File: src/rtl/regfile_read_arbiter_if.sv
// Bundle of requester, register-file, commit and response signals for the
// register-file read arbiter. The arbiter uses the slave modport.
interface regfile_read_arbiter_if #(
  parameter int NUM_REQ = 4,
  parameter int TAG_W   = 4
);
  localparam int IDX_W = $clog2(NUM_REQ);

  logic [NUM_REQ-1:0]            req_valid;
  logic [NUM_REQ-1:0]            req_ready;
  logic [NUM_REQ-1:0][4:0]       req_rs1;
  logic [NUM_REQ-1:0][4:0]       req_rs2;
  logic [NUM_REQ-1:0][TAG_W-1:0] req_tag;

  logic [4:0]                    rf_rs1;
  logic [4:0]                    rf_rs2;
  logic [31:0]                   rf_rs1_data;
  logic [31:0]                   rf_rs2_data;

  logic [4:0]                    wb_rd;
  logic                          wb_regwrite;
  logic [31:0]                   wb_data;

  logic                          rsp_valid;
  logic                          rsp_ready;
  logic [IDX_W-1:0]              rsp_req;
  logic [TAG_W-1:0]              rsp_tag;
  logic [31:0]                   rsp_rs1_data;
  logic [31:0]                   rsp_rs2_data;

  modport slave (
    input  req_valid, req_rs1, req_rs2, req_tag,
    input  rf_rs1_data, rf_rs2_data,
    input  wb_rd, wb_regwrite, wb_data,
    input  rsp_ready,
    output req_ready, rf_rs1, rf_rs2,
    output rsp_valid, rsp_req, rsp_tag, rsp_rs1_data, rsp_rs2_data
  );

  modport master (
    output req_valid, req_rs1, req_rs2, req_tag,
    output rf_rs1_data, rf_rs2_data,
    output wb_rd, wb_regwrite, wb_data,
    output rsp_ready,
    input  req_ready, rf_rs1, rf_rs2,
    input  rsp_valid, rsp_req, rsp_tag, rsp_rs1_data, rsp_rs2_data
  );
endinterface

File: src/rtl/regfile_read_arbiter.sv
// Round-robin sharing of the register file's two read ports among NUM_REQ issue-stage
// requesters; registers both operands (x0 forced to zero, commit bypassed) plus the tag.

module regfile_operand_sel (
  input  logic [4:0]  idx,
  input  logic [31:0] rf_data,
  input  logic        wb_regwrite,
  input  logic [4:0]  wb_rd,
  input  logic [31:0] wb_data,
  output logic [31:0] data
);
  // x0 is not stored in the file; the commit landing this edge is not yet visible in it
  always_comb begin
    if (idx == 5'd0)                            data = '0;
    else if (wb_regwrite && (wb_rd == idx))     data = wb_data;
    else                                        data = rf_data;
  end
endmodule

module regfile_read_arbiter #(
  parameter int NUM_REQ = 4,
  parameter int TAG_W   = 4
) (
  input logic                   clk,
  input logic                   reset,
  regfile_read_arbiter_if.slave bus
);
  localparam int IDX_W = $clog2(NUM_REQ);

  typedef enum logic {EMPTY = 1'b0, FULL = 1'b1} state_t;

  state_t            state;
  logic [IDX_W-1:0]  rr_ptr;
  logic [IDX_W-1:0]  win;
  logic [IDX_W-1:0]  cand;
  logic              can_grant;
  logic              grant;

  logic [1:0][4:0]   src_idx;
  logic [1:0][31:0]  src_rf;
  logic [1:0][31:0]  src_data;

  logic [IDX_W-1:0]  rsp_req_q;
  logic [TAG_W-1:0]  rsp_tag_q;
  logic [31:0]       rsp_rs1_q;
  logic [31:0]       rsp_rs2_q;

  // Gated by reset so nothing is handed out while the block is held in reset
  assign can_grant = reset & ((state == EMPTY) | bus.rsp_ready);

  always_comb begin
    win   = '0;
    grant = 1'b0;
    cand  = '0;
    for (int k = 0; k < NUM_REQ; k++) begin
      cand = IDX_W'((32'(rr_ptr) + 32'(k)) % NUM_REQ);
      if (can_grant && !grant && bus.req_valid[cand]) begin
        win   = cand;
        grant = 1'b1;
      end
    end
  end

  always_comb begin
    bus.req_ready = '0;
    if (grant) bus.req_ready[win] = 1'b1;
  end

  assign bus.rf_rs1 = grant ? bus.req_rs1[win] : 5'd0;
  assign bus.rf_rs2 = grant ? bus.req_rs2[win] : 5'd0;

  assign src_idx[0] = bus.rf_rs1;
  assign src_idx[1] = bus.rf_rs2;
  assign src_rf[0]  = bus.rf_rs1_data;
  assign src_rf[1]  = bus.rf_rs2_data;

  for (genvar l = 0; l < 2; l++) begin : g_opnd
    regfile_operand_sel u_sel (
      .idx         (src_idx[l]),
      .rf_data     (src_rf[l]),
      .wb_regwrite (bus.wb_regwrite),
      .wb_rd       (bus.wb_rd),
      .wb_data     (bus.wb_data),
      .data        (src_data[l])
    );
  end

  // Payload only moves on a grant, so a held response never picks up later bypasses
  always_ff @(posedge clk or negedge reset) begin
    if (!reset) begin
      state     <= EMPTY;
      rr_ptr    <= '0;
      rsp_req_q <= '0;
      rsp_tag_q <= '0;
      rsp_rs1_q <= '0;
      rsp_rs2_q <= '0;
    end else begin
      if (grant) begin
        state     <= FULL;
        rsp_req_q <= win;
        rsp_tag_q <= bus.req_tag[win];
        rsp_rs1_q <= src_data[0];
        rsp_rs2_q <= src_data[1];
        rr_ptr    <= (win == IDX_W'(NUM_REQ - 1)) ? '0 : win + 1'b1;
      end else if (state == FULL && bus.rsp_ready) begin
        state     <= EMPTY;
      end
    end
  end

  assign bus.rsp_valid    = (state == FULL);
  assign bus.rsp_req      = rsp_req_q;
  assign bus.rsp_tag      = rsp_tag_q;
  assign bus.rsp_rs1_data = rsp_rs1_q;
  assign bus.rsp_rs2_data = rsp_rs2_q;

  a_grant_onehot : assert property (@(posedge clk) disable iff (!reset)
    $onehot0(bus.req_ready));
  a_grant_needs_valid : assert property (@(posedge clk) disable iff (!reset)
    (bus.req_ready & ~bus.req_valid) == '0);
  a_hold_stable : assert property (@(posedge clk) disable iff (!reset)
    (state == FULL && !bus.rsp_ready) |=>
      (state == FULL) && $stable(rsp_req_q) && $stable(rsp_tag_q) &&
      $stable(rsp_rs1_q) && $stable(rsp_rs2_q));
endmodule

File: src/flat_wrapper.sv
// flat-port wrapper written by rule: the top's interface ports become plain ports
module regfile_read_arbiter_flat 
#(
  parameter int NUM_REQ = 4,
  parameter int TAG_W   = 4
)
  (clk, reset, bus_req_valid, bus_req_rs1, bus_req_rs2, bus_req_tag, bus_rf_rs1_data, bus_rf_rs2_data, bus_wb_rd, bus_wb_regwrite, bus_wb_data, bus_rsp_ready, bus_req_ready, bus_rf_rs1, bus_rf_rs2, bus_rsp_valid, bus_rsp_req, bus_rsp_tag, bus_rsp_rs1_data, bus_rsp_rs2_data);
  regfile_read_arbiter_if #(.NUM_REQ(NUM_REQ), .TAG_W(TAG_W)) bus_i ();
  input logic clk;
  input logic reset;
  input wire logic [$bits(bus_i.req_valid)-1:0] bus_req_valid;
  input wire logic [$bits(bus_i.req_rs1)-1:0] bus_req_rs1;
  input wire logic [$bits(bus_i.req_rs2)-1:0] bus_req_rs2;
  input wire logic [$bits(bus_i.req_tag)-1:0] bus_req_tag;
  input wire logic [$bits(bus_i.rf_rs1_data)-1:0] bus_rf_rs1_data;
  input wire logic [$bits(bus_i.rf_rs2_data)-1:0] bus_rf_rs2_data;
  input wire logic [$bits(bus_i.wb_rd)-1:0] bus_wb_rd;
  input wire logic [$bits(bus_i.wb_regwrite)-1:0] bus_wb_regwrite;
  input wire logic [$bits(bus_i.wb_data)-1:0] bus_wb_data;
  input wire logic [$bits(bus_i.rsp_ready)-1:0] bus_rsp_ready;
  output wire logic [$bits(bus_i.req_ready)-1:0] bus_req_ready;
  output wire logic [$bits(bus_i.rf_rs1)-1:0] bus_rf_rs1;
  output wire logic [$bits(bus_i.rf_rs2)-1:0] bus_rf_rs2;
  output wire logic [$bits(bus_i.rsp_valid)-1:0] bus_rsp_valid;
  output wire logic [$bits(bus_i.rsp_req)-1:0] bus_rsp_req;
  output wire logic [$bits(bus_i.rsp_tag)-1:0] bus_rsp_tag;
  output wire logic [$bits(bus_i.rsp_rs1_data)-1:0] bus_rsp_rs1_data;
  output wire logic [$bits(bus_i.rsp_rs2_data)-1:0] bus_rsp_rs2_data;
  assign bus_i.req_valid = bus_req_valid;
  assign bus_i.req_rs1 = bus_req_rs1;
  assign bus_i.req_rs2 = bus_req_rs2;
  assign bus_i.req_tag = bus_req_tag;
  assign bus_i.rf_rs1_data = bus_rf_rs1_data;
  assign bus_i.rf_rs2_data = bus_rf_rs2_data;
  assign bus_i.wb_rd = bus_wb_rd;
  assign bus_i.wb_regwrite = bus_wb_regwrite;
  assign bus_i.wb_data = bus_wb_data;
  assign bus_i.rsp_ready = bus_rsp_ready;
  assign bus_req_ready = bus_i.req_ready;
  assign bus_rf_rs1 = bus_i.rf_rs1;
  assign bus_rf_rs2 = bus_i.rf_rs2;
  assign bus_rsp_valid = bus_i.rsp_valid;
  assign bus_rsp_req = bus_i.rsp_req;
  assign bus_rsp_tag = bus_i.rsp_tag;
  assign bus_rsp_rs1_data = bus_i.rsp_rs1_data;
  assign bus_rsp_rs2_data = bus_i.rsp_rs2_data;
  regfile_read_arbiter #(.NUM_REQ(NUM_REQ), .TAG_W(TAG_W)) u_core (.clk(clk), .reset(reset), .bus(bus_i));
endmodule
File: config.mk
export PLATFORM = asap7
export DESIGN_NAME = regfile_read_arbiter_flat
export DESIGN_NICKNAME = d
export VERILOG_FILES = /design/src/rtl/regfile_read_arbiter_if.sv /design/src/rtl/regfile_read_arbiter.sv /design/src/flat_wrapper.sv
export SDC_FILE = /design/constraint.sdc
export NUM_CORES = 1
export LEC_CHECK = 0
export ABC_AREA = 1
export BUFFER_PORTS_ARGS = -buffer_cell BUFx2_ASAP7_75t_R
export CAP_MARGIN = 20
export CORE_MARGIN = 1
export CORE_UTILIZATION = 53
export CORNER = WC
export CTS_CLUSTER_DIAMETER = 50
export DETAILED_ROUTE_END_ITERATION = 12
export PLACE_DENSITY = 0.84
export SYNTH_ARGS = -nofsm -noshare
export SYNTH_HDL_FRONTEND = slang
export SYNTH_SLANG_ARGS = --single-unit
export TNS_END_PERCENT = 50
File: constraint.sdc
# times in ps, capacitances in fF
create_clock -name clk -period 910 [get_ports clk]
set_clock_uncertainty 20 [all_clocks]
set_input_delay 45.5 -clock clk [delete_from_list [all_inputs] [get_ports clk]]
set_output_delay 45.5 -clock clk [all_outputs]
set_load 2 [all_outputs]
=== After elaboration in Yosys (flattened, before gate mapping) ===
Index checks and enable logic that the tools add are counted.

* Muxes and demuxes: 34
* Equal/unequal tests: 3
* $add $sub $neg: 4
* Reductions and logical operators: 17
* Order comparisons: 6
* Bitwise operators: 3

{| class="wikitable"
|+ Operator list
! operator !! number
|-
| 32-bit 2-to-1 mux || 4
|-
| 5-bit binary-select mux with 2-bit select || 2
|-
| 5-bit 2-to-1 mux || 4
|-
| 2-bit by 3-bit less-than comparator with 1-bit output (second input constant) || 5
|-
| 1-bit logical AND || 11
|-
| 1-bit 2-to-1 mux || 11
|-
| 5-bit == test || 2
|-
| 5-bit zero test || 2
|-
| 2-bit 2-to-1 mux || 5
|-
| 1-bit binary-select mux with 2-bit select || 4
|-
| 4-bit binary-select mux with 2-bit select || 1
|-
| 4-bit 2-to-1 mux || 2
|-
| 2-bit by 1-bit adder with 2-bit output (second input constant) || 2
|-
| 2-bit adder (second input constant) || 2
|-
| 1-bit zero test || 3
|-
| 1-bit demux with 2-bit select || 1
|-
| 2-bit == test (second input constant) || 1
|-
| 2-bit by 1-bit >= comparator with 1-bit output (second input constant) || 1
|-
| 2-bit nonzero test || 1
|-
| 1-bit bitwise AND || 1
|-
| 1-bit inverter || 1
|-
| 1-bit OR || 1
|}

* Word-level logic and storage cells: 73
* Input port bits: 165
* Bits in registers: 73
* Output and inout bits: 85

=== Logic depth before layout (Yosys ltp) ===
Gate-level depths: netlist of run 1.

* Depth after elaboration: 24
* Depth in mapped cells: 21
* Mapped depth without buffers: 18

=== By module ===
From an unflattened synthesis of run 1, not the netlist that was laid out.

* Cell total of the unflattened synthesis: 749
* Area, all modules: 98.255 um^2

{| class="wikitable"
|+ By module, submodules not included
! module !! area an instance (um^2) !! instances !! cells an instance
|-
| regfile_read_arbiter || 63.933 || 1 || 489
|-
| regfile_operand_sel || 17.161 || 2 || 130
|}

=== Worst setup path after synthesis of run 1 ===
OpenSTA, ideal clock, no wires.

* Path type: register -> register
* Start: reg u_core.rr_ptr[0]
* End: reg u_core.rsp_rs1_q[10] (netlist: u_core.bus.rsp_rs1_data[10])
* Arrival time: 729.0 ps
* Required time: 853.2 ps
* Period minus slack after synthesis: 785.8 ps
* Setup time: 36.8 ps
* Stages on the path, launching flop included: 17
* Path slack: 124.2 ps
* Path buffers: 4
* Path through: DFFASRHQNx1 > BUFx12f > BUFx12f > XOR2x2 > AOI21x1 > NAND2x2 > NAND3x1 > NOR2x2 > INVx1 > BUFx3 > OAI21x1 > XOR2x2 > NOR2x2 > NAND3x2 > BUFx12f > OAI21x1 > OAI21x1

* Longest elaborated chain between the ends: 23

{| class="wikitable"
|+ Ends and longest elaborated chain
! element !! line !! text
|-
| start: declaration || regfile_read_arbiter.sv:33 || <nowiki>logic [IDX_W-1:0] rr_ptr;</nowiki>
|-
| start signal: assignment || regfile_read_arbiter.sv:104 || <nowiki>rr_ptr <= (win == IDX_W'(NUM_REQ - 1)) ? '0 : win + 1'b1;</nowiki>
|-
| 1-bit binary-select mux with 2-bit select || regfile_read_arbiter.sv:57 || <nowiki>if (can_grant && !grant && bus.req_valid[cand]) begin</nowiki>
|-
| 1-bit 2-to-1 mux (implied by the code) || regfile_read_arbiter.sv:57 ||
|-
| 1-bit logical AND || regfile_read_arbiter.sv:57 ||
|-
| 1-bit 2-to-1 mux || regfile_read_arbiter.sv:57 ||
|-
| 1-bit zero test || regfile_read_arbiter.sv:57 ||
|-
| 1-bit logical AND (2 in a row) || regfile_read_arbiter.sv:57 ||
|-
| 1-bit 2-to-1 mux || regfile_read_arbiter.sv:57 ||
|-
| 1-bit zero test || regfile_read_arbiter.sv:57 ||
|-
| (+6 left out) || n/a ||
|-
| 2-bit 2-to-1 mux || regfile_read_arbiter.sv:57 ||
|-
| 5-bit binary-select mux with 2-bit select || regfile_read_arbiter.sv:69 || <nowiki>assign bus.rf_rs1 = grant ? bus.req_rs1[win] : 5'd0;</nowiki>
|-
| 5-bit 2-to-1 mux (implied by the code) || regfile_read_arbiter.sv:69 ||
|-
| 5-bit 2-to-1 mux || regfile_read_arbiter.sv:69 ||
|-
| 5-bit == test || regfile_read_arbiter.sv:15 || <nowiki>else if (wb_regwrite && (wb_rd == idx)) data = wb_data;</nowiki>
|-
| 1-bit logical AND || regfile_read_arbiter.sv:15 ||
|-
| 32-bit 2-to-1 mux || regfile_read_arbiter.sv:15 ||
|-
| 32-bit 2-to-1 mux || regfile_read_arbiter.sv:14 || <nowiki>if (idx == 5'd0) data = '0;</nowiki>
|-
| end signal: assignment || regfile_read_arbiter.sv:102 || <nowiki>rsp_rs1_q <= src_data[0];</nowiki>
|-
| end: declaration || regfile_read_arbiter.sv:45 || <nowiki>logic [31:0] rsp_rs1_q;</nowiki>
|}

Several ways; a longest one is shown, not always the timed one. The select of a mux whose other input is x is not followed.
A chain may end at the register's enable or synchronous reset.

=== Worst setup path after layout of run 1 ===
* Start: reg u_core.rr_ptr[0]
* End: reg u_core.rsp_rs2_q[2] (netlist: u_core.bus.rsp_rs2_data[2])

* Longest elaborated chain between the ends: 23

{| class="wikitable"
|+ Ends and longest elaborated chain
! element !! line !! text
|-
| 1-bit binary-select mux with 2-bit select || regfile_read_arbiter.sv:57 ||
|-
| 1-bit 2-to-1 mux (implied by the code) || regfile_read_arbiter.sv:57 ||
|-
| 1-bit logical AND || regfile_read_arbiter.sv:57 ||
|-
| 1-bit 2-to-1 mux || regfile_read_arbiter.sv:57 ||
|-
| 1-bit zero test || regfile_read_arbiter.sv:57 ||
|-
| 1-bit logical AND (2 in a row) || regfile_read_arbiter.sv:57 ||
|-
| 1-bit 2-to-1 mux || regfile_read_arbiter.sv:57 ||
|-
| 1-bit zero test || regfile_read_arbiter.sv:57 ||
|-
| (+6 left out) || n/a ||
|-
| 2-bit 2-to-1 mux || regfile_read_arbiter.sv:57 ||
|-
| 5-bit binary-select mux with 2-bit select || regfile_read_arbiter.sv:70 || <nowiki>assign bus.rf_rs2 = grant ? bus.req_rs2[win] : 5'd0;</nowiki>
|-
| 5-bit 2-to-1 mux (implied by the code) || regfile_read_arbiter.sv:70 ||
|-
| 5-bit 2-to-1 mux || regfile_read_arbiter.sv:70 ||
|-
| 5-bit == test || regfile_read_arbiter.sv:15 ||
|-
| 1-bit logical AND || regfile_read_arbiter.sv:15 ||
|-
| 32-bit 2-to-1 mux || regfile_read_arbiter.sv:15 ||
|-
| 32-bit 2-to-1 mux || regfile_read_arbiter.sv:14 ||
|-
| end signal: assignment || regfile_read_arbiter.sv:103 || <nowiki>rsp_rs2_q <= src_data[1];</nowiki>
|-
| end: declaration || regfile_read_arbiter.sv:46 || <nowiki>logic [31:0] rsp_rs2_q;</nowiki>
|}

Several ways; a longest one is shown, not always the timed one. The select of a mux whose other input is x is not followed.

==> results by stage, run 1 <==
Worst setup path:
- Together, buffers and inverters on the worst path number 5.
- The required time at the endpoint of the critical path is 953 ps.
- Among all stages on the critical path, the largest delay is contributed by DFFASRHQNx1.
- In this run the worst setup path begins at u_core.rr_ptr[0].
- In this run the worst path has a maximum fanout of 32.
- Data arrives at the worst endpoint at 928 ps.
- The worst setup path is captured at a register.
- The kind of start point of the critical path is a register.
- Traced cell by cell, the critical path runs through BUFx6f -> XNOR2x1 -> OAI21x1 -> INVx2 -> NOR2x2 -> OAI21x1 -> NOR2x2 -> BUFx3 -> OAI21x1 -> AOI21x1 -> OAI21x1 -> AND2x2 -> OAI21x1 -> NOR3x2 -> BUFx6f -> NOR2x1 -> OAI21x1 -> BUFx2.
- The terminus of the critical flop-to-flop path is u_core.bus.rsp_rs2_data[2].
- The most common cell type on the critical path is OAI21x1.
- The cell class contributing the biggest share of worst-path delay is buffers and inverters.
- The maximum single-stage delay on the critical path is 96 ps.
- The register-to-register setup slack is 25 ps.
- The type of the worst setup path is reg -> reg.
- The length in cells of the worst reg-to-reg path is 18.
- The worst reg2reg path startpoint is u_core.rr_ptr[0].

Floorplan:
- The die area is 230 um^2.
- The core region is 170 um^2.
- The floorplan step set the die width to 15.2 um.
- The number of cell rows is 48.
- The die extent in y is 15.2 um.
- The initial core utilization is 54.0%.
- 250 I/O pins were placed.

Yosys:
- The synthesized netlist contains 32 unique library cells.
- For this run, asynchronously set or reset flops after synthesis account for 100%.
- After synthesis the cells add up to 91.9 um^2.
- The synthesized flop and latch total is 73.
- After Yosys synthesis, XOR and XNOR cells account for 2.11% of the synthesized area.
- The cell count after synthesis came out at 709.
- The combinational family with the most area after synthesis is compound AO/OA/AOI/OAI gates.
- The post-synthesis compound-gate area fraction is 30.9%.
- The most used flip-flop cell after synthesis is DFFASRHQNx1.
- The part of the Yosys area used for sequential elements is 30.1%.
- The yosys synthesis warning count is 1.
- The fraction of the mapped netlist area in simple logic gates is 25.1%.
- The synthesized netlist devotes 0% of its cell area to adder and majority cells.
- Averaged over all synthesized cells, the footprint is 0.130 um^2.

STA:
- The slew at the pin closest to its max-slew limit is 244 ps.
- The final count of pins violating max slew is 0.
- The relative slew slack is 23.7%.
- The count of final setup violators is 0.
- The routed design could run at a clock period as short as 885 ps.
- The number of endpoints with negative hold slack in the final report is 0.
- Setup repair after global routing left no endpoint under its margin.
- The worst path uses 97.3% of the clock period.
- The final sum of negative setup slack is 0 ps.
- Based on the critical path, the design can be clocked at up to 1130 MHz.

Clock tree:
- Clock-pin slew was measured on the worst setup and hold paths at 39 ps.
- The number of buffers created by CTS is 9.
- The tree is rooted in a BUFx4.
- The TritonCTS clock tree is done.
- The number of buffers on the longest clock path is 2.
- The H-tree level count is 3.
- Clock latency on the worst-skew pair, taken at its later pin, is 91 ps.
- For this design, the sink count on the clock tree is 73.

Run status:
- The flow ran to the end, and the final reports show no timing, DRC or antenna violations.

Job:
- Across the run, the number of max-cap violations was 0.

Layout:
- The count of nets after finishing is 1440.
- The most common library cell in the layout ignoring fill and taps is BUFx2.
- The antenna cell count is 0.
- The top cell types in the final layout, fill and taps aside, are BUFx2 (501), OAI21x1 (178), INVx1 (111).
- The area growth from synthesis to layout is 44.9%.
- Cells with a size suffix above 1 make up 45.3% of the layout.

Routing:
- After detailed routing, the average wire length per cell comes to 2.00 um.
- The final route contains 8942 vias.
- After detailed routing, the total wire length is 2750 um.
- The number of nets still failing antenna checks after routing is 0.
- In the final routing, the length of wire on M2 measures 823 um.
- The detailed router finished its first iteration with 100 violations.
- The sum of M4 wire segment lengths after detailed routing is 387 um.
- The number of detailed-route iterations in the first pass is 4.
- Summed over all nets, wire length on M3 after detailed routing comes to 1400 um.
- Dividing the detail-routed via count by the number of cells gives 6.50.
- For this run, design rule violations remaining after detail routing come to 0.

GRT:
- The maximum number of pins on one net before global-route repair is 74.
- Summed over all layers, the global routing overflow is 0.
- The first-pass GRT wire length is 4280 um.
- The via count of the first global-routing pass is 8558.
- The overall fraction of global-route tracks in use is 14.5%.

Place:
- Input and output buffers added on the ports amount to 249.
- The HPWL after detailed placement is 1800 um.
- The congestion estimate from routability-driven global placement came to 0.573.

Min path:
- The worst hold path belongs to the class in -> async.
routing by layer:
metal / GRT usage, % / share of wire (%) / vias to the layer above
M1: - / - / 3313
M2: 30.5 / 30 / 4664
M3: 31.2 / 51 / 804
M4: 4.50 / 14 / 161
M5: 4.45 / 5.0 / 0
M6: 0 / 0 / 0
M7: 0 / 0 / -
Yosys cell counts, types with 8 or more instances:
cell,n,area [um^2]
BUFx6f,12,1.75
BUFx2,9,0.656
INVx1,112,4.90
NOR2x1,89,7.79
AO22x1,8,1.05
AOI21x1,47,5.48
OAI21x1,178,20.8
NAND2x1,84,7.35
DFFASRHQNx1,73,27.7
XOR2x2,11,1.76
NAND3x1,23,3.69
sequential cells by signal, summed over array words and instances (netlist names):
signal,cells
u_core.bus.rsp_rs2_data,32
u_core.bus.rsp_valid,1
u_core.bus.rsp_req,2
u_core.bus.rsp_rs1_data,32
u_core.rr_ptr,2
u_core.bus.rsp_tag,4
how the worst max path moves through the flow:
stage,end,slack (ps),cells after the start
finish,u_core.bus.rsp_rs2_data[2],25,18
global placement,u_core.bus.rsp_rs1_data[22],41,18
floorplan,u_core.bus.rsp_rs1_data[10],124,16
CTS,u_core.bus.rsp_rs2_data[21],4,19
detailed placement,u_core.bus.rsp_rs2_data[16],32,19
global route,u_core.bus.rsp_rs2_data[5],2,18
what timing repair did:
item / in CTS / in global routing
setup endpoints to repair: 0 / 63
endpoints found under the hold margin: 138 / 2
hold buffers: 225 / 1
gates resized for setup: 0 / 4
setup buffers: 0 / 27
kinds of logic (layout without fill, tap and decap cells):
family                 Yosys count  in the layout
flip-flops                      73             73
AO/OA/AOI/OAI                  244            244
XOR/XNOR                        12             12
other                            1             73
AND/OR/NAND/NOR                222            222
buffers and inverters          157            655
stage by stage:
| stage | setup slack (ps) | std cells | utilization [%] | instance area, um^2 | hold slack [ps] |
|---|---|---|---|---|---|
| floorplan | 124 | 781 | - | 95.0 | -2.75 |
| global placement | 41.5 | 1106 | 66.3 | 113 | 46.4 |
| detailed placement | 31.6 | 1106 | 66.3 | 113 | 47.4 |
| CTS | 3.77 | 1346 | 76.9 | 131 | -2.47 |
| global route | 1.88 | 1375 | 78.3 | 133 | 6.57 |
| finish | 24.7 | 1375 | 78.3 | 133 | 2.40 |
area by class of cell:
cell class,count,area (um^2)
clock buffer,11,1.30
tap,96,2.80
inverter,117,5.38
multi-input combinational,478,53.4
timing repair buffer,522,39.1
tie,73,3.19
fill,697,36.9
timing repair inverter,1,0.0875
sequential,73,27.7
clock inverter,4,0.321
tightest hold or removal path, delay by kind of cell:
kind | cells | cell delay, ps
buffers and inverters | 3 | 124
Power of run 1 is not shown: default switching activity piles up to over one toggle a cycle in this logic, so the estimate is an artifact.
==> run 2: changes to the inputs <==
--- a/config.mk
+++ b/config.mk
@@ -6,9 +6,8 @@
 export NUM_CORES = 1
 export LEC_CHECK = 0
-export ABC_AREA = 1
 export BUFFER_PORTS_ARGS = -buffer_cell BUFx2_ASAP7_75t_R
 export CAP_MARGIN = 20
 export CORE_MARGIN = 1
-export CORE_UTILIZATION = 53
+export CORE_UTILIZATION = 52
 export CORNER = WC
 export CTS_CLUSTER_DIAMETER = 50
==> constraint.sdc (replaced) <==
# times in ps, capacitances in fF
create_clock -name clk -period 910 [get_ports clk]
set_clock_uncertainty 20 [all_clocks]
set_input_delay 182 -clock clk [delete_from_list [all_inputs] [get_ports clk]]
set_output_delay 182 -clock clk [all_outputs]
set_load 2 [all_outputs]
==> results by stage, run 2 <==
Run status:
- The run finished with clean final reports.

Clock tree:
- The clock edge transition at the registers on the reported setup and hold paths is 38 ps.
- In this run the clock root is driven by a BUFx4.
- The number of buffers created by CTS is 9.
- CTS built an H-tree with a depth of 3.
- The longest clock path from root to sink contains 2 buffers.
- The TritonCTS clock tree is done.
- The count of hold buffers inserted by post-cts repair is 0.
- The number of sinks driven by the clock tree is 73.
- The latest clock arrival within the worst-skew pair is 94 ps.

Power:
- Summed over all cells, the static leakage comes to 1060 nW.
- The cell area power density is 5380 mW/mm^2.
- The peak supply drop is 1.61 mV.

STA:
- The final count of pins violating max slew is 0.
- The highest clock rate is 1130 MHz.
- The relative slew slack is 32.4%.
- Setup repair after global routing left no endpoint under its margin.
- The slew at the pin closest to its max-slew limit is 216 ps.
- The worst path meets setup with 28.9 ps of slack.
- The smallest clock period supported by the final layout is computed as 881 ps.
- The worst path uses 96.8% of the clock period.
- Setup violations remaining at the end of the flow were counted as 0.
- The number of endpoints with negative hold slack in the final report is 0.

GRT:
- The maximum number of pins on one net before global-route repair is 43.
- The total overflow left after global routing is 0.
- The first global-routing pass estimated 3560 um of wire.
- The via count of the first global-routing pass is 7214.
- In the global route stage, overall resource usage came out at 12.9%.

Routing:
- The first detailed-routing pass took 4 iterations.
- The number of nets still failing antenna checks after routing is 0.
- The wire length per cell is 2.32 um.
- The detailed router finished its first iteration with 326 violations.
- The number of design rule violations left after detail routing is 0.
- The detail-routed via count per cell is 7.62.
- The total wirelength of the detailed-routed design is 2370 um.
- The total via count in the routed design is 7805.

Layout:
- The area growth from synthesis to layout is 29.3%.
- The top cell types in the final layout, fill and taps aside, are BUFx2 (260), AND2x2 (88), INVx1 (77).
- The filler cells instantiated in the layout total 888.
- The antenna cell count is 0.
- The library cell used most frequently in the layout, excluding fill and tap cells, is BUFx2.
- The number of standard cells in the final layout excluding fillers is 1024.
- In the final design database the tool counted 1090 nets.
- The proportion of layout cells with a drive suffix above 1 is 49.2%.

Worst setup path:
- The slowest stage of the critical path is the DFFASRHQNx1 cell.
- The sort of element at the end of the critical path is an output port.
- The cell class contributing the biggest share of worst-path delay is simple AND/OR/NAND/NOR gates.
- For the worst setup path, the data arrival time is 679 ps.
- The maximum single-stage delay on the critical path is 122 ps.
- The worst setup path is launched from a register.
- The number of buffers and inverters on the critical path is 2.
- The type of the worst setup path is reg -> out.
- The largest fanout on the critical path is 20.
- Walking the worst path, the cells encountered are OR2x2 -> OA211x2 -> OR4x1 -> OR4x1 -> AND3x1 -> BUFx6f -> OR3x1 -> AND3x1 -> BUFx2.
- The required time at the endpoint of the critical path is 708 ps.

Place:
- The HPWL after detailed placement is 1870 um.
- Port buffering added 249 buffers.
- The total instance count after detailed placement is 1001.
- The final weighted congestion in routability-driven placement is 0.624.
- The placement-stage worst setup slack is -27.7 ps.

Yosys:
- The cell taking the most area after synthesis is DFFASRHQNx1.
- Of the post-synthesis cell area, the dominant cell type holds 32.6%.
- The part of the Yosys area used for sequential elements is 32.6%.
- AND2x2 is the most common cell in the netlist.
- In the synthesized netlist the async set-or-reset flop fraction comes to 100%.
- The yosys synthesis warning count is 1.
- The synthesized netlist devotes 0% of its cell area to adder and majority cells.
- After synthesis, the largest family of logic cells by area is compound AO/OA/AOI/OAI gates.
- The xor and xnor fraction of the mapped netlist area is 0.378%.
- Summing the areas of all compound-gate instances in the mapped netlist gives 30.5% of the synthesized area.
- The fraction of the mapped netlist area in simple logic gates is 26.1%.
- Among all flip-flop cells after synthesis, the most frequent one is DFFASRHQNx1.
- After synthesis, the most frequently instantiated cells are AND2x2 (88), INVx1 (78), DFFASRHQNx1 (73), AND5x1 (64), BUFx2 (48).
- Synthesis instantiated 35 different standard cells from the library.
- The synthesized flop and latch total is 73.
- In the post-synthesis netlist, the biggest area contributors are DFFASRHQNx1 (33%), AO211x2 (9.3%), AND2x2 (9.1%), AND5x1 (8.8%), AO221x1 (6.0%).
- Summing every instance area after synthesis gives 84.8 um^2.
- Dividing the synthesized area by the synthesized cell count gives 0.137 um^2.
- The number of cells produced by synthesis is 619.

Floorplan:
- The core region is 162 um^2.
- The initial utilization of the core area, before any placement, comes to 52.5%.
- From left edge to right edge, the die measures 14.8 um.
- The die area is 218 um^2.
- The I/O pin total is 250.
- The die extent in y is 14.8 um.
- After floorplanning, the core was divided into 47 placement rows.

Min path:
- The worst hold path belongs to the class in -> async.

Job:
- Across the run, the number of max-cap violations was 0.
[run 2: cell type report]
type	count	area (um^2)	share of cell area, %
Sequential cell	73	27.7	25.2
Timing Repair Buffer	289	22.4	20.4
Tap cell	94	2.74	2.50
Clock inverter	5	0.452	0.412
Tie cell	73	3.19	2.91
Multi-Input combinational cell	400	48.5	44.2
Clock buffer	11	1.30	1.18
Inverter	79	3.48	3.18
[run 2: kinds of logic after synthesis]
group / count (synthesis)
AO/OA/AOI/OAI: 177
XOR/XNOR: 2
buffers and inverters: 145
flip-flops: 73
other: 1
AND/OR/NAND/NOR: 221
[run 2: final timing paths]
check	from	slack, ps	endpoint	cells past startpoint
max	u_core.rr_ptr[1]	29	bus_rf_rs2[0]	9
min	reset	58	u_core.rr_ptr[1]	1
max reg2reg	u_core.rr_ptr[1]	65	u_core.bus.rsp_rs2_data[14]	12
min reg2reg	u_core.bus.rsp_req[0]	66	u_core.bus.rsp_req[0]	1
max in group asynchronous	reset	557	u_core.bus.rsp_rs1_data[0]	3
min in group clk	u_core.bus.rsp_req[0]	66	u_core.bus.rsp_req[0]	1
[run 2: worst register-to-register path: stages (launching register included)]
cell	delay (ps)
DFFASRHQNx1	122
OR2x2	49
OA211x2	65
OR4x1	73
OR4x1	70
AND3x1	35
BUFx6f	40
OR3x1	61
AND3x1	35
OR5x1	102
BUFx3	70
AO32x1	64
AO211x2	37
[run 2: metal layers]
metal | vias up | routed length (um) | GRT usage, %
M1 | 2906 | - | -
M2 | 3983 | 737 | 27.5
M3 | 748 | 1080 | 24.7
M4 | 168 | 386 | 5.92
M5 | 0 | 165 | 5.76
M6 | 0 | 0 | 0
M7 | - | 0 | 0
[run 2: stage by stage]
stage                     hold slack [ps]  cell area [um^2]  power [W]  utilization (%)  setup TNS [ps]
after floorplan                      61.5              88.0   0.000451                -               0
after global placement               64.8               107   0.000529             66.3            -734
after detailed placement             66.4               107   0.000534             66.3           -1279
after CTS                            55.4               109   0.000584             67.5               0
after global routing                 49.8               110   0.000611             67.8               0
final                                58.3               110   0.000590             67.8               0
[run 2: timing repair]
action	in CTS	in global routing
gates resized for setup	1	3
hold endpoints to repair	0	0
setup buffers	0	7
setup endpoints to repair	5	9
pin swaps	0	1
[run 2: power breakdown]
part	switching, W	internal (W)
combinational	0.000207	0.000187
clock	0.0000282	0.0000227
sequential	0.0000119	0.000131
total	0.000247	0.000341
No activity file was read; power rests on OpenSTA's default activity.
==> run 3: changes to the inputs <==
- ABC_AREA: not set -> 1
- CORE_UTILIZATION: 52 -> 53
==> results by stage, run 3 (synthesis results as in run 1) <==
Run status:
- The flow ran to the end, and the final reports show no timing, DRC or antenna violations.

Clock tree:
- After clock tree synthesis, the clock-pin slew on the worst setup and hold paths is 33 ps.
- At the later pin of the worst-skew pair, clock insertion delay measures 92 ps.
- The root cell of the clock tree is BUFx4.
- In this run, CTS created clock tree buffers numbering 9.
- The number of sinks driven by the clock tree is 73.
- The clock passes through at most 2 buffers.
- The TritonCTS clock tree is done.
- In this run the number of H-tree levels came out at 3.

Routing:
- The total wirelength of the detailed-routed design is 2290 um.
- The wire length per cell is 1.98 um.
- In this run the remaining antenna-violating nets after routing total 0.
- The DRC violation total after the first TritonRoute iteration is 143.
- For this run, design rule violations remaining after detail routing come to 0.
- The total via count in the routed design is 7552.
- The detail-routed via count per cell is 6.53.
- For this run, the detailed router's first-pass iteration total came to 4.

STA:
- Setup repair after global routing could not meet its margin everywhere.
- The clock period could shrink to 891 ps.
- The final count of pins violating max slew is 0.
- The count of final setup violators is 0.
- The slew at the pin closest to its max-slew limit is 182 ps.
- The worst setup slack after layout is 19.1 ps.
- The number of endpoints with negative hold slack in the final report is 0.
- For this run, the top clock speed supported by timing is 1120 MHz.
- The final clock period utilization by the worst path is 97.9%.
- The relative slew slack is 43.2%.

GRT:
- The overall fraction of global-route tracks in use is 12.1%.
- The first global-routing pass estimated 3550 um of wire.
- The via count of the first global-routing pass came to 7099.
- For this run the aggregate overflow at the end of global routing stands at 0.
- The maximum number of pins on one net before global-route repair is 49.

Place:
- Timing analysis after detailed placement gives a worst setup slack of -4.66 ps.
- Once detailed placement completed, the half-perimeter wirelength came to 1830 um.
- The final weighted congestion in routability-driven placement is 0.589.
- The count of buffers inserted at the top-level ports is 249.

Layout:
- The antenna cell count is 0.
- In the layout the commonest cells are BUFx2 (280), OAI21x1 (178), INVx1 (111).
- The proportion of layout cells with a drive suffix above 1 is 34.2%.
- The most common library cell in the layout ignoring fill and taps is BUFx2.
- The count of nets after finishing is 1222.
- The area growth from synthesis to layout is 27.9%.
- Counting the fill cells in the layout gives 916.

Floorplan:
- The I/O pin total is 250.
- The die boundary width is 15.2 um.
- The die extent in y is 15.2 um.
- The standard cell core area is 170 um^2.
- For this configuration, the core starts out at a cell density of 54.0%.
- The die covers 230 um^2.
- The number of cell rows is 48.

Worst setup path:
- The largest fanout on the critical path is 10.
- The worst setup path is of the reg -> out kind.
- The worst setup path is captured at an output port.
- STA puts the critical path data arrival time at 689 ps.
- STA puts the critical path data required time at 708 ps.
- STA classifies the critical path startpoint as a register.

Min path:
- In this run the worst hold path is classified as reg -> reg.

Job:
- The number of maximum-capacitance violations is 0.
[run 3: changes by cell type in the layout (fill, tap and decap cells not counted), sizes merged, moves of 38 or more]
cell,delta
AND2,-85
AND5,-65
AO32,-38
AOI21,+46
NAND2,+85
NOR2,+89
OAI21,+164
[run 3: layout make-up]
type	instances	area, um^2	area share (%)
multi-input combinational	479	53.6	45.6
sequential	73	27.7	23.5
timing repair buffer	304	23.3	19.8
inverter	117	5.38	4.58
tie	73	3.19	2.72
tap	96	2.80	2.38
clock buffer	11	1.17	0.993
clock inverter	4	0.350	0.298
[run 3: timing repair]
item,4_1_cts,5_1_grt
setup buffers,9,14
endpoints found under the setup margin,14,14
hold buffers,0,0
resized for setup,4,5
gates cloned,1,0
pin swaps,3,9
[run 3: path summary, 6_finish.rpt]
path,from,end,slack [ps],depth (start not counted)
setup reg to reg,u_core.rr_ptr[0],u_core.bus.rsp_rs1_data[20],64,18
setup / recovery,u_core.rr_ptr[0],bus_rf_rs2[4],19,13
min in group asynchronous,reset,u_core.bus.rsp_rs1_data[7],114,2
max in group asynchronous,reset,u_core.bus.rsp_rs1_data[13],563,3
hold reg to reg,u_core.bus.rsp_req[0],u_core.bus.rsp_req[0],66,1
hold / removal,u_core.bus.rsp_req[0],u_core.bus.rsp_req[0],66,1
[run 3: per-layer routing]
metal,GRT usage [%],wire [um],vias to the layer above
M1,-,-,2878
M2,26.9,739,3945
M3,23.1,1070,592
M4,4.81,339,137
M5,4.85,141,0
M6,0,0,0
M7,0,0,-
[run 3: metrics by stage]
stage | std cells | area [um^2] | hold WS, ps | utilization, % | setup TNS (ps)
6_report | 1157 | 118 | 66.0 | 69.1 | 0
3_3_place_gp | 1118 | 114 | 63.9 | 67.0 | 0
2_1_floorplan | 781 | 95.0 | 61.5 | - | 0
5_1_grt | 1157 | 118 | 70.0 | 69.1 | -26.3
4_1_cts | 1143 | 116 | 65.7 | 68.4 | 0
3_5_place_dp | 1118 | 114 | 66.1 | 67.0 | -48.6
[run 3: critical path: stages, from the launching register on]
cell and delay, ps:
DFFASRHQNx1 99, BUFx6f 43, INVx8 18, NAND2x1 20
AOI21x1 18, OAI21x1 65, OAI21x1 58, OR2x2 52
OAI21x1 41, NOR2x2 55, AOI21x1 31, OAI21x1 33
INVx1 24, BUFx2 35
Power of run 3 is left out for the same reason.
